## config.mk

```make
export PLATFORM = ihp-sg13g2
export DESIGN_NAME = mem_stage_flat
export DESIGN_NICKNAME = d
export VERILOG_FILES = /design/src/rtl/mem_stage_if.sv /design/src/rtl/mem_stage.sv /design/src/flat_wrapper.sv
export SDC_FILE = /design/constraint.sdc
export NUM_CORES = 1
export LEC_CHECK = 0
export BUFFER_PORTS_ARGS = -buffer_cell sg13g2_buf_2
export CAP_MARGIN = 20
export CORE_MARGIN = 20
export CORE_UTILIZATION = 49
export DETAILED_ROUTE_END_ITERATION = 10
export PLACE_DENSITY = 0.78
export SLEW_MARGIN = 20
export SYNTH_ARGS = -nofsm -noshare
export SYNTH_HDL_FRONTEND = slang
export SYNTH_SLANG_ARGS = --single-unit
```

## constraint.sdc

```tcl
create_clock -name clk -period 1.6 [get_ports clk]
set_input_delay 0.32 -clock clk [delete_from_list [all_inputs] [get_ports clk]]
set_output_delay 0.32 -clock clk [all_outputs]
set_load 0.01 [all_outputs]
```

## src/rtl/mem_stage_if.sv

```systemverilog
// Word-wide data memory port between the memory stage (master) and the data memory (slave).
// mem_req and the request fields stay stable until mem_ack; mem_rdata is valid with mem_ack.
interface mem_stage_if #(
  parameter int ARCH_BITS = 32
);
  logic                 mem_req;
  logic                 mem_we;
  logic [ARCH_BITS-1:0] mem_addr;
  logic [3:0]           mem_be;
  logic [ARCH_BITS-1:0] mem_wdata;
  logic                 mem_ack;
  logic [ARCH_BITS-1:0] mem_rdata;

  modport master (
    output mem_req, mem_we, mem_addr, mem_be, mem_wdata,
    input  mem_ack, mem_rdata
  );

  modport slave (
    input  mem_req, mem_we, mem_addr, mem_be, mem_wdata,
    output mem_ack, mem_rdata
  );
endinterface

```

## src/rtl/mem_stage.sv

```systemverilog
// Memory pipeline stage: ALU results pass through, loads/stores run a req/ack bus transaction.
// Optional ack watchdog with FAULT state enabled by defining MEM_STAGE_TIMEOUT_EN.
//
// state | meaning
// IDLE  | accept ops from the ALU stage; pass-through or start a bus transaction
// WAIT  | request held on the bus until mem_ack
// FAULT | one cycle reporting an ack timeout (MEM_STAGE_TIMEOUT_EN only)
module mem_stage #(
  parameter int ARCH_BITS      = 32,
  parameter int OPC_BITS       = 7,
  parameter int TIMEOUT_CYCLES = 64
) (
  input  logic                 clk,
  input  logic                 rst,
  input  logic                 valid_in,
  input  logic [OPC_BITS-1:0]  opcode_in,
  input  logic [ARCH_BITS-1:0] result_in,
  input  logic [ARCH_BITS-1:0] store_data_in,
  input  logic [4:0]           dst_in,
  output logic                 stall_out,
  output logic                 valid_out,
  output logic [OPC_BITS-1:0]  opcode_out,
  output logic [ARCH_BITS-1:0] wdata_out,
  output logic [4:0]           dst_out,
  output logic                 except_out,
  output logic [ARCH_BITS-1:0] except_addr,
  mem_stage_if.master          mem
);

  localparam logic [OPC_BITS-1:0] OP_LDB = OPC_BITS'('h10);
  localparam logic [OPC_BITS-1:0] OP_LDW = OPC_BITS'('h11);
  localparam logic [OPC_BITS-1:0] OP_STB = OPC_BITS'('h12);
  localparam logic [OPC_BITS-1:0] OP_STW = OPC_BITS'('h13);
  localparam logic [OPC_BITS-1:0] OP_NOP = OPC_BITS'('h7F);

`ifdef MEM_STAGE_TIMEOUT_EN
  typedef enum logic [1:0] {IDLE, WAIT, FAULT} stateT;
  localparam int CW = $clog2(TIMEOUT_CYCLES + 1);
  localparam logic [CW-1:0] LIMIT = CW'(TIMEOUT_CYCLES - 1);
  logic [CW-1:0] cntQ, cntNext;
`else
  typedef enum logic [0:0] {IDLE, WAIT} stateT;
`endif

  stateT state, stateNext;

  logic                 validQ, validNext;
  logic [OPC_BITS-1:0]  opcQ, opcNext;
  logic [ARCH_BITS-1:0] wdataQ, wdataNext;
  logic [4:0]           dstQ, dstNext;
  logic                 excQ, excNext;
  logic [ARCH_BITS-1:0] excAddrQ, excAddrNext;
  logic                 memReqQ, memReqNext;
  logic                 memWeQ, memWeNext;
  logic [ARCH_BITS-1:0] memAddrQ, memAddrNext;
  logic [3:0]           memBeQ, memBeNext;
  logic [ARCH_BITS-1:0] memWdataQ, memWdataNext;
  logic [OPC_BITS-1:0]  pendOpcQ, pendOpcNext;
  logic [4:0]           pendDstQ, pendDstNext;
  logic [1:0]           pendLaneQ, pendLaneNext;

  logic isMem, isWordOp, misaligned;

  assign isMem      = opcode_in inside {OP_LDB, OP_LDW, OP_STB, OP_STW};
  assign isWordOp   = (opcode_in == OP_LDW) || (opcode_in == OP_STW);
  assign misaligned = isWordOp && (result_in[1:0] != 2'b00);

  always_comb begin
    stateNext    = state;
    validNext    = 1'b0;
    opcNext      = OP_NOP;
    wdataNext    = wdataQ;
    dstNext      = dstQ;
    excNext      = 1'b0;
    excAddrNext  = excAddrQ;
    memReqNext   = memReqQ;
    memWeNext    = memWeQ;
    memAddrNext  = memAddrQ;
    memBeNext    = memBeQ;
    memWdataNext = memWdataQ;
    pendOpcNext  = pendOpcQ;
    pendDstNext  = pendDstQ;
    pendLaneNext = pendLaneQ;
    stall_out    = 1'b0;
`ifdef MEM_STAGE_TIMEOUT_EN
    cntNext      = cntQ;
`endif
    case (state)
      IDLE: begin
        if (valid_in) begin
          if (!isMem) begin
            validNext = 1'b1;
            opcNext   = opcode_in;
            wdataNext = result_in;
            dstNext   = dst_in;
          end else if (misaligned) begin
            validNext   = 1'b1;
            excNext     = 1'b1;
            excAddrNext = result_in;
            wdataNext   = '0;
          end else begin
            stall_out    = 1'b1;
            memReqNext   = 1'b1;
            memWeNext    = (opcode_in == OP_STB) || (opcode_in == OP_STW);
            memAddrNext  = {result_in[ARCH_BITS-1:2], 2'b00};
            memBeNext    = isWordOp ? 4'hF : (4'b0001 << result_in[1:0]);
            memWdataNext = (opcode_in == OP_STW) ? store_data_in :
                           (opcode_in == OP_STB) ? {(ARCH_BITS/8){store_data_in[7:0]}} : '0;
            pendOpcNext  = opcode_in;
            pendDstNext  = dst_in;
            pendLaneNext = result_in[1:0];
            stateNext    = WAIT;
`ifdef MEM_STAGE_TIMEOUT_EN
            cntNext      = '0;
`endif
          end
        end
      end
      WAIT: begin
        stall_out = !mem.mem_ack;
        if (mem.mem_ack) begin
          memReqNext = 1'b0;
          validNext  = 1'b1;
          opcNext    = pendOpcQ;
          dstNext    = pendDstQ;
          if (pendOpcQ == OP_LDW)
            wdataNext = mem.mem_rdata;
          else if (pendOpcQ == OP_LDB)
            wdataNext = {{(ARCH_BITS-8){1'b0}}, mem.mem_rdata[{pendLaneQ, 3'b000} +: 8]};
          else
            wdataNext = '0;
          stateNext = IDLE;
        end
`ifdef MEM_STAGE_TIMEOUT_EN
        // an ack on the limit cycle completes normally; the watchdog only fires without one
        else if (cntQ == LIMIT) begin
          memReqNext  = 1'b0;
          validNext   = 1'b1;
          excNext     = 1'b1;
          excAddrNext = {memAddrQ[ARCH_BITS-1:2], pendLaneQ};
          stateNext   = FAULT;
        end else begin
          cntNext = cntQ + CW'(1);
        end
      end
      FAULT: begin
        stall_out = 1'b1;
        stateNext = IDLE;
`endif
      end
      default: stateNext = IDLE;
    endcase
  end

  always_ff @(posedge clk) begin
    if (rst) begin
      state     <= IDLE;
      validQ    <= 1'b0;
      opcQ      <= OP_NOP;
      wdataQ    <= '0;
      dstQ      <= '0;
      excQ      <= 1'b0;
      excAddrQ  <= '0;
      memReqQ   <= 1'b0;
      memWeQ    <= 1'b0;
      memAddrQ  <= '0;
      memBeQ    <= '0;
      memWdataQ <= '0;
      pendOpcQ  <= OP_NOP;
      pendDstQ  <= '0;
      pendLaneQ <= '0;
`ifdef MEM_STAGE_TIMEOUT_EN
      cntQ      <= '0;
`endif
    end else begin
      state     <= stateNext;
      validQ    <= validNext;
      opcQ      <= opcNext;
      wdataQ    <= wdataNext;
      dstQ      <= dstNext;
      excQ      <= excNext;
      excAddrQ  <= excAddrNext;
      memReqQ   <= memReqNext;
      memWeQ    <= memWeNext;
      memAddrQ  <= memAddrNext;
      memBeQ    <= memBeNext;
      memWdataQ <= memWdataNext;
      pendOpcQ  <= pendOpcNext;
      pendDstQ  <= pendDstNext;
      pendLaneQ <= pendLaneNext;
`ifdef MEM_STAGE_TIMEOUT_EN
      cntQ      <= cntNext;
`endif
    end
  end

  assign valid_out     = validQ;
  assign opcode_out    = opcQ;
  assign wdata_out     = wdataQ;
  assign dst_out       = dstQ;
  assign except_out    = excQ;
  assign except_addr   = excAddrQ;
  assign mem.mem_req   = memReqQ;
  assign mem.mem_we    = memWeQ;
  assign mem.mem_addr  = memAddrQ;
  assign mem.mem_be    = memBeQ;
  assign mem.mem_wdata = memWdataQ;

endmodule

```

## src/flat_wrapper.sv

```systemverilog
// flat-port wrapper written by rule: the top's interface ports become plain ports
module mem_stage_flat 
#(
  parameter int ARCH_BITS      = 32,
  parameter int OPC_BITS       = 7,
  parameter int TIMEOUT_CYCLES = 64
)
  (clk, rst, valid_in, opcode_in, result_in, store_data_in, dst_in, stall_out, valid_out, opcode_out, wdata_out, dst_out, except_out, except_addr, mem_mem_req, mem_mem_we, mem_mem_addr, mem_mem_be, mem_mem_wdata, mem_mem_ack, mem_mem_rdata);
  mem_stage_if #(.ARCH_BITS(ARCH_BITS)) mem_i ();
  input  logic clk;
  input  logic rst;
  input  logic valid_in;
  input  logic [OPC_BITS-1:0] opcode_in;
  input  logic [ARCH_BITS-1:0] result_in;
  input  logic [ARCH_BITS-1:0] store_data_in;
  input  logic [4:0] dst_in;
  output logic stall_out;
  output logic valid_out;
  output logic [OPC_BITS-1:0] opcode_out;
  output logic [ARCH_BITS-1:0] wdata_out;
  output logic [4:0] dst_out;
  output logic except_out;
  output logic [ARCH_BITS-1:0] except_addr;
  output wire logic [$bits(mem_i.mem_req)-1:0] mem_mem_req;
  output wire logic [$bits(mem_i.mem_we)-1:0] mem_mem_we;
  output wire logic [$bits(mem_i.mem_addr)-1:0] mem_mem_addr;
  output wire logic [$bits(mem_i.mem_be)-1:0] mem_mem_be;
  output wire logic [$bits(mem_i.mem_wdata)-1:0] mem_mem_wdata;
  input wire logic [$bits(mem_i.mem_ack)-1:0] mem_mem_ack;
  input wire logic [$bits(mem_i.mem_rdata)-1:0] mem_mem_rdata;
  assign mem_mem_req = mem_i.mem_req;
  assign mem_mem_we = mem_i.mem_we;
  assign mem_mem_addr = mem_i.mem_addr;
  assign mem_mem_be = mem_i.mem_be;
  assign mem_mem_wdata = mem_i.mem_wdata;
  assign mem_i.mem_ack = mem_mem_ack;
  assign mem_i.mem_rdata = mem_mem_rdata;
  mem_stage #(.ARCH_BITS(ARCH_BITS), .OPC_BITS(OPC_BITS), .TIMEOUT_CYCLES(TIMEOUT_CYCLES)) u_core (.clk(clk), .rst(rst), .valid_in(valid_in), .opcode_in(opcode_in), .result_in(result_in), .store_data_in(store_data_in), .dst_in(dst_in), .stall_out(stall_out), .valid_out(valid_out), .opcode_out(opcode_out), .wdata_out(wdata_out), .dst_out(dst_out), .except_out(except_out), .except_addr(except_addr), .mem(mem_i));
endmodule
```

Word-level counts from Yosys, hierarchy flattened
Cells that the tools add are included.
{"block": "totals", "reg_bits": 161, "latchBits": 0, "ramBits": 0, "rom_bits": 0, "inputBits": 112, "output_inout_bits": 149, "mem_count": 0}
{"block": "classes", "n_addsub": 0, "multipliers": 0, "n_div": 0, "n_lt_le_gt_ge": 0, "eq_ne": 12, "shifts": 2, "n_mux": 34, "bitwise_logic": 4, "reduce_logical": 12}
{"op": "32-bit 2-to-1 mux", "n": 7}
{"op": "32-bit case mux with 2 select lines", "n": 1}
{"op": "7-bit by 5-bit equality test with 1-bit output, second input constant", "n": 6}
{"op": "32-bit by 6-bit variable part select with 8-bit output", "n": 1}
{"op": "7-bit 2-to-1 mux", "n": 3}
{"op": "5-bit 2-to-1 mux", "n": 3}
{"op": "7-bit case mux with 2 select lines", "n": 1}
{"op": "1-bit 2-to-1 mux", "n": 12}
{"op": "4-bit AND reduction", "n": 3}
{"op": "5-bit case mux with 2 select lines", "n": 1}
{"op": "8-bit 2-to-1 mux", "n": 1}
{"op": "2-bit inequality test, second input constant", "n": 4}
{"op": "1-bit case mux with 2 select lines", "n": 4}
{"op": "3-bit AND reduction", "n": 2}
{"op": "4-bit 2-to-1 mux", "n": 1}
{"op": "1-bit inverter", "n": 4}
{"op": "4-bit nonzero test", "n": 1}
{"op": "4-bit OR reduction", "n": 1}
{"op": "1-bit by 2-bit << shifter with 4-bit output, first input constant", "n": 1}
{"op": "3-bit inequality test, second input constant", "n": 1}
{"op": "1-bit logical OR", "n": 2}
{"op": "2-bit by 1-bit inequality test with 1-bit output, second input constant", "n": 1}
{"op": "2-bit nonzero test", "n": 1}
{"op": "1-bit logical AND", "n": 1}
{"op": "1-bit logical NOT", "n": 1}

Longest topological paths before layout
{"block": "depth", "depth_word": 7, "mapped_depth": 9, "mapped_depth_nobuf": 5}

Worst setup path after synthesis
Ideal clock, no wire load.
{"block": "synth_path", "kind": "input to output", "start": "in opcode_in[4]", "end": "out stall_out", "arrival_ns": 0.991, "path_slack_ns": 0.289, "cell_stages": 7, "cell_sequence": "nor2b_1 -> nand4_1 -> buf_2 -> nand2b_1 -> buf_4 -> buf_8 -> o21ai_1"}
{"block": "synth_between", "elab_chain_cells": 7, "word_cells_on_any_way": 11}
{"item": "start, declared", "line_no": "flat_wrapper.sv:13", "text": "input logic [OPC_BITS-1:0] opcode_in;"}
{"item": "7-bit by 5-bit equality test with 1-bit output", "line_no": "mem_stage.sv:64, mem_stage.sv:65"}
{"item": "1-bit logical OR", "line_no": "mem_stage.sv:65", "text": "assign isWordOp = (opcode_in == OP_LDW) || (opcode_in == OP_STW);"}
{"item": "1-bit logical AND", "line_no": "mem_stage.sv:66", "text": "assign misaligned = isWordOp && (result_in[1:0] != 2'b00);"}
{"item": "1-bit 2-to-1 mux", "line_no": "mem_stage.sv:96", "text": "end else if (misaligned) begin"}
{"item": "1-bit 2-to-1 mux (*)", "line_no": "mem_stage.sv:91", "text": "if (!isMem) begin"}
{"item": "1-bit 2-to-1 mux (*)", "line_no": "mem_stage.sv:90", "text": "if (valid_in) begin"}
{"item": "1-bit case mux with 2 select lines (*)", "line_no": "mem_stage.sv:88", "text": "case (state)"}
{"item": "end, declared", "line_no": "flat_wrapper.sv:17", "text": "output logic stall_out;"}
Mark *: on every way between the ends. The rest lies on a longest branch, timed or not.

Worst setup path after layout
{"block": "layout_path", "start": "reg u_core.state", "end": "out stall_out"}
{"block": "layout_between", "elab_chain_cells": 2}
{"item": "start, declared", "line_no": "mem_stage.sv:45", "text": "stateT state, stateNext;"}
{"item": "start signal, assigned", "line_no": "mem_stage.sv:176", "text": "state <= stateNext;"}
{"item": "1-bit inverter (no source line)"}
{"item": "1-bit case mux with 2 select lines (*)", "line_no": "mem_stage.sv:88"}
Marks and branches as above.

==> out/qor.csv <==
metric;value;unit
violated checks;fanout limit;
drt first pass iters;4;
initial antenna violation count;0;
Max FO, Critical Path;4;
# DRC;0;
Max Slew Vio Count;0;
Synth Area per Inst;17.1;sq um
Achievable Freq;679;MHz
pin count of the biggest net entering global routing;17;
maxcap violations;0;
Post-Place Cells;1272;
post-synthesis mux area share;2.08;%
xor and xnor area share after synthesis;0;%
Post-Syn Area;0.0140;sq mm
Slew HR;89.3;%
unrepaired setup endpoints after global routing;false;
largest family of logic cells by synthesized area;compound AO/OA/AOI/OAI gates;
Distinct cells, synth;27;
CTS buffer count;49;
Main synth FF type;dfrbpq_1;
nature of the critical path startpoint;register;
total grt overflow;0;
routed wire length;37.6;mm
io pins;261;
post-synth top area cell;dfrbpq_1;
CTS H-tree depth;5;
fraction of layout cells with a size suffix above 1;25.6;%
full die area;0.0436;sq mm
Synth-to-Final Area Change;36.3;%
Sinks on Clock Net;161;
Skew-Pair Late Insertion Delay;370;ps
vias in the first global route;7534;
Final min period;1470;ps
dpl hpwl;30.5;mm
Clock Tree Root;buf_8;
Setup violations, final;0;
num rows;43;
Post-DRT Antenna Nets;0;
post-DR wirelength/cell;28.4;um
HP Class;primary input to register;
Compound-Gate Fraction of Synth Area;18.1;%
1st-iter DRT viols;442;
overall routing resource usage;11.3;%
CP required;1280;ps
final hold slack;134;ps
Post-layout nets;1437;
LEAKAGE;638;nW
Hold Violations, Final;0;
wire length of the first global-routing pass;56.0;mm
register area share after synthesis;56.4;%
Vert. Die Dim;209;um
Max IR drop VDD;0.0217;V
I/O Buffers;258;
max-fanout violation count;1;
top cells by area, synth;dfrbpq_1, a21oi_1, nand2_1, o21ai_1, a21o_1;
vias per cell;5.50;
fin crit share;92.1;%
power density over cell area;542;mW/mm^2
Power, Total;0.0103;W
Hold Buf Count CTS;0;
cell count after synthesis;819;
Die X;209;um
Yosys warning total;1;
initial core utilization;51.1;%
CP Data Arrival Time;1150;ps
Synth top area share;56.4;%
Tapcells;0;
Placer Congestion;0.607;
core outline area;0.0274;sq mm
Slew @ Worst Pin;268;ps
status;finished, violations left;
Post-Layout Cell Count;1324;
WS Path Type;register to primary output;
TritonCTS clock tree;done;
CP endpoint kind;primary output;
clk buf depth;3;
ant diodes;0;
vias;7286;
Reg clk slew, reported paths;30;ps
clk_skew;7.35;ps
simple-gate portion of the synthesized area;16.8;%
Seq cells post-synth;161;
-- power breakdown --
part	internal [W]	total (W)	switching, W
Sequential	0.00551	0.00554	0.0000300
Combinational	0.000212	0.000524	0.000312
Clock	0.00296	0.00428	0.00132
-- area by class of cell --
class | count | area [sq um]
Fill cell | 1326 | 8320
Clock buffer | 49 | 1500
Timing Repair Buffer | 371 | 3270
Sequential cell | 161 | 7890
Clock inverter | 1 | 5.44
Inverter | 7 | 38.1
Tie cell | 163 | 1180
Multi-Input combinational cell | 572 | 5180
-- stage by stage --
step	setup slack, ps	util, %	setup TNS (ps)	instance area, sq um
2_1_floorplan	289	-	0	15200
3_3_place_gp	6.60	64.0	0	17500
3_5_place_dp	-12.9	64.0	-35.0	17500
4_1_cts	69.2	69.5	0	19000
5_1_grt	31.0	69.6	0	19100
6_report	126	69.6	0	19100
-- registers in the layout, indices dropped and copies added, names as in the netlist, 2 cells and up --
register	count
u_core.dst_out	5
u_core.except_addr	32
u_core.mem.mem_addr	30
u_core.mem.mem_be	4
u_core.mem.mem_wdata	32
u_core.opcode_out	7
u_core.pendDstQ	5
u_core.pendLaneQ	2
u_core.pendOpcQ	7
u_core.wdata_out	32
-- synth_stat cells, drive strengths merged, types with 5 or more instances --
cell type and count:
a21o 28, a21oi 145, a221oi 8, a22oi 26, and2 5, buf 77
dfrbpq 161, inv 7, mux2 16, nand2 177, nand2b 13, nand3 32
nor2 33, nor2b 16, nor3 15, o21ai 51
-- path summary, 6_finish.rpt --
kind / start / end / slack [ps] / cells after the start
max: u_core.state$_SDFF_PP0_ / stall_out / 130 / 5
min: dst_in[1] / u_core.pendDstQ[1]$_SDFFE_PP0P_ / 130 / 3
max reg2reg: u_core.state$_SDFF_PP0_ / u_core.wdata_out[25]$_SDFFE_PP0P_ / 160 / 6
min reg2reg: u_core.mem.mem_wdata[25]$_SDFFE_PP0P_ / u_core.mem.mem_wdata[25]$_SDFFE_PP0P_ / 290 / 2
-- layer usage --
layer	vias up	part of all wire [%]	track usage, %	wire length, um
Metal1	3774	-	-	-
Metal3	185	43	17.1	16100
Metal5	-	0.0027	0	1
Metal4	2	3.8	0.452	1450
Metal2	3325	53	29.1	20000
-- logic make-up (layout without fill, tap and decap cells) --
group,after synthesis,in the layout
and+or+nand+nor,298,298
AOI/OAI and AO/OA,258,258
DFF,161,161
buffers and inverters,84,428
muxes,16,16
other,2,163
-- cells in the final DEF, fill, tap and decap left out, drive strengths merged, types with 15 or more instances in the layout --
cell type  instances
a21oi            145
tiehi            161
mux2              16
buf              420
nor2              33
o21ai             51
nand3             32
a22oi             26
nand2            177
nor2b             16
a21o              28
nor3              15
dfrbpq           161
-- timing repair --
item | in CTS | in global routing
endpoints found under the setup margin | 0 | 1
gates resized for setup | 0 | 1
setup buffers | 0 | 2
-- worst max-delay path: stages (launching register included) --
cell      delay, ps
dfrbpq_1        190
inv_1            80
nand4_1         160
nand2b_2        160
o21ai_1          80
buf_2           120
Power figures use the tool's default switching activity.
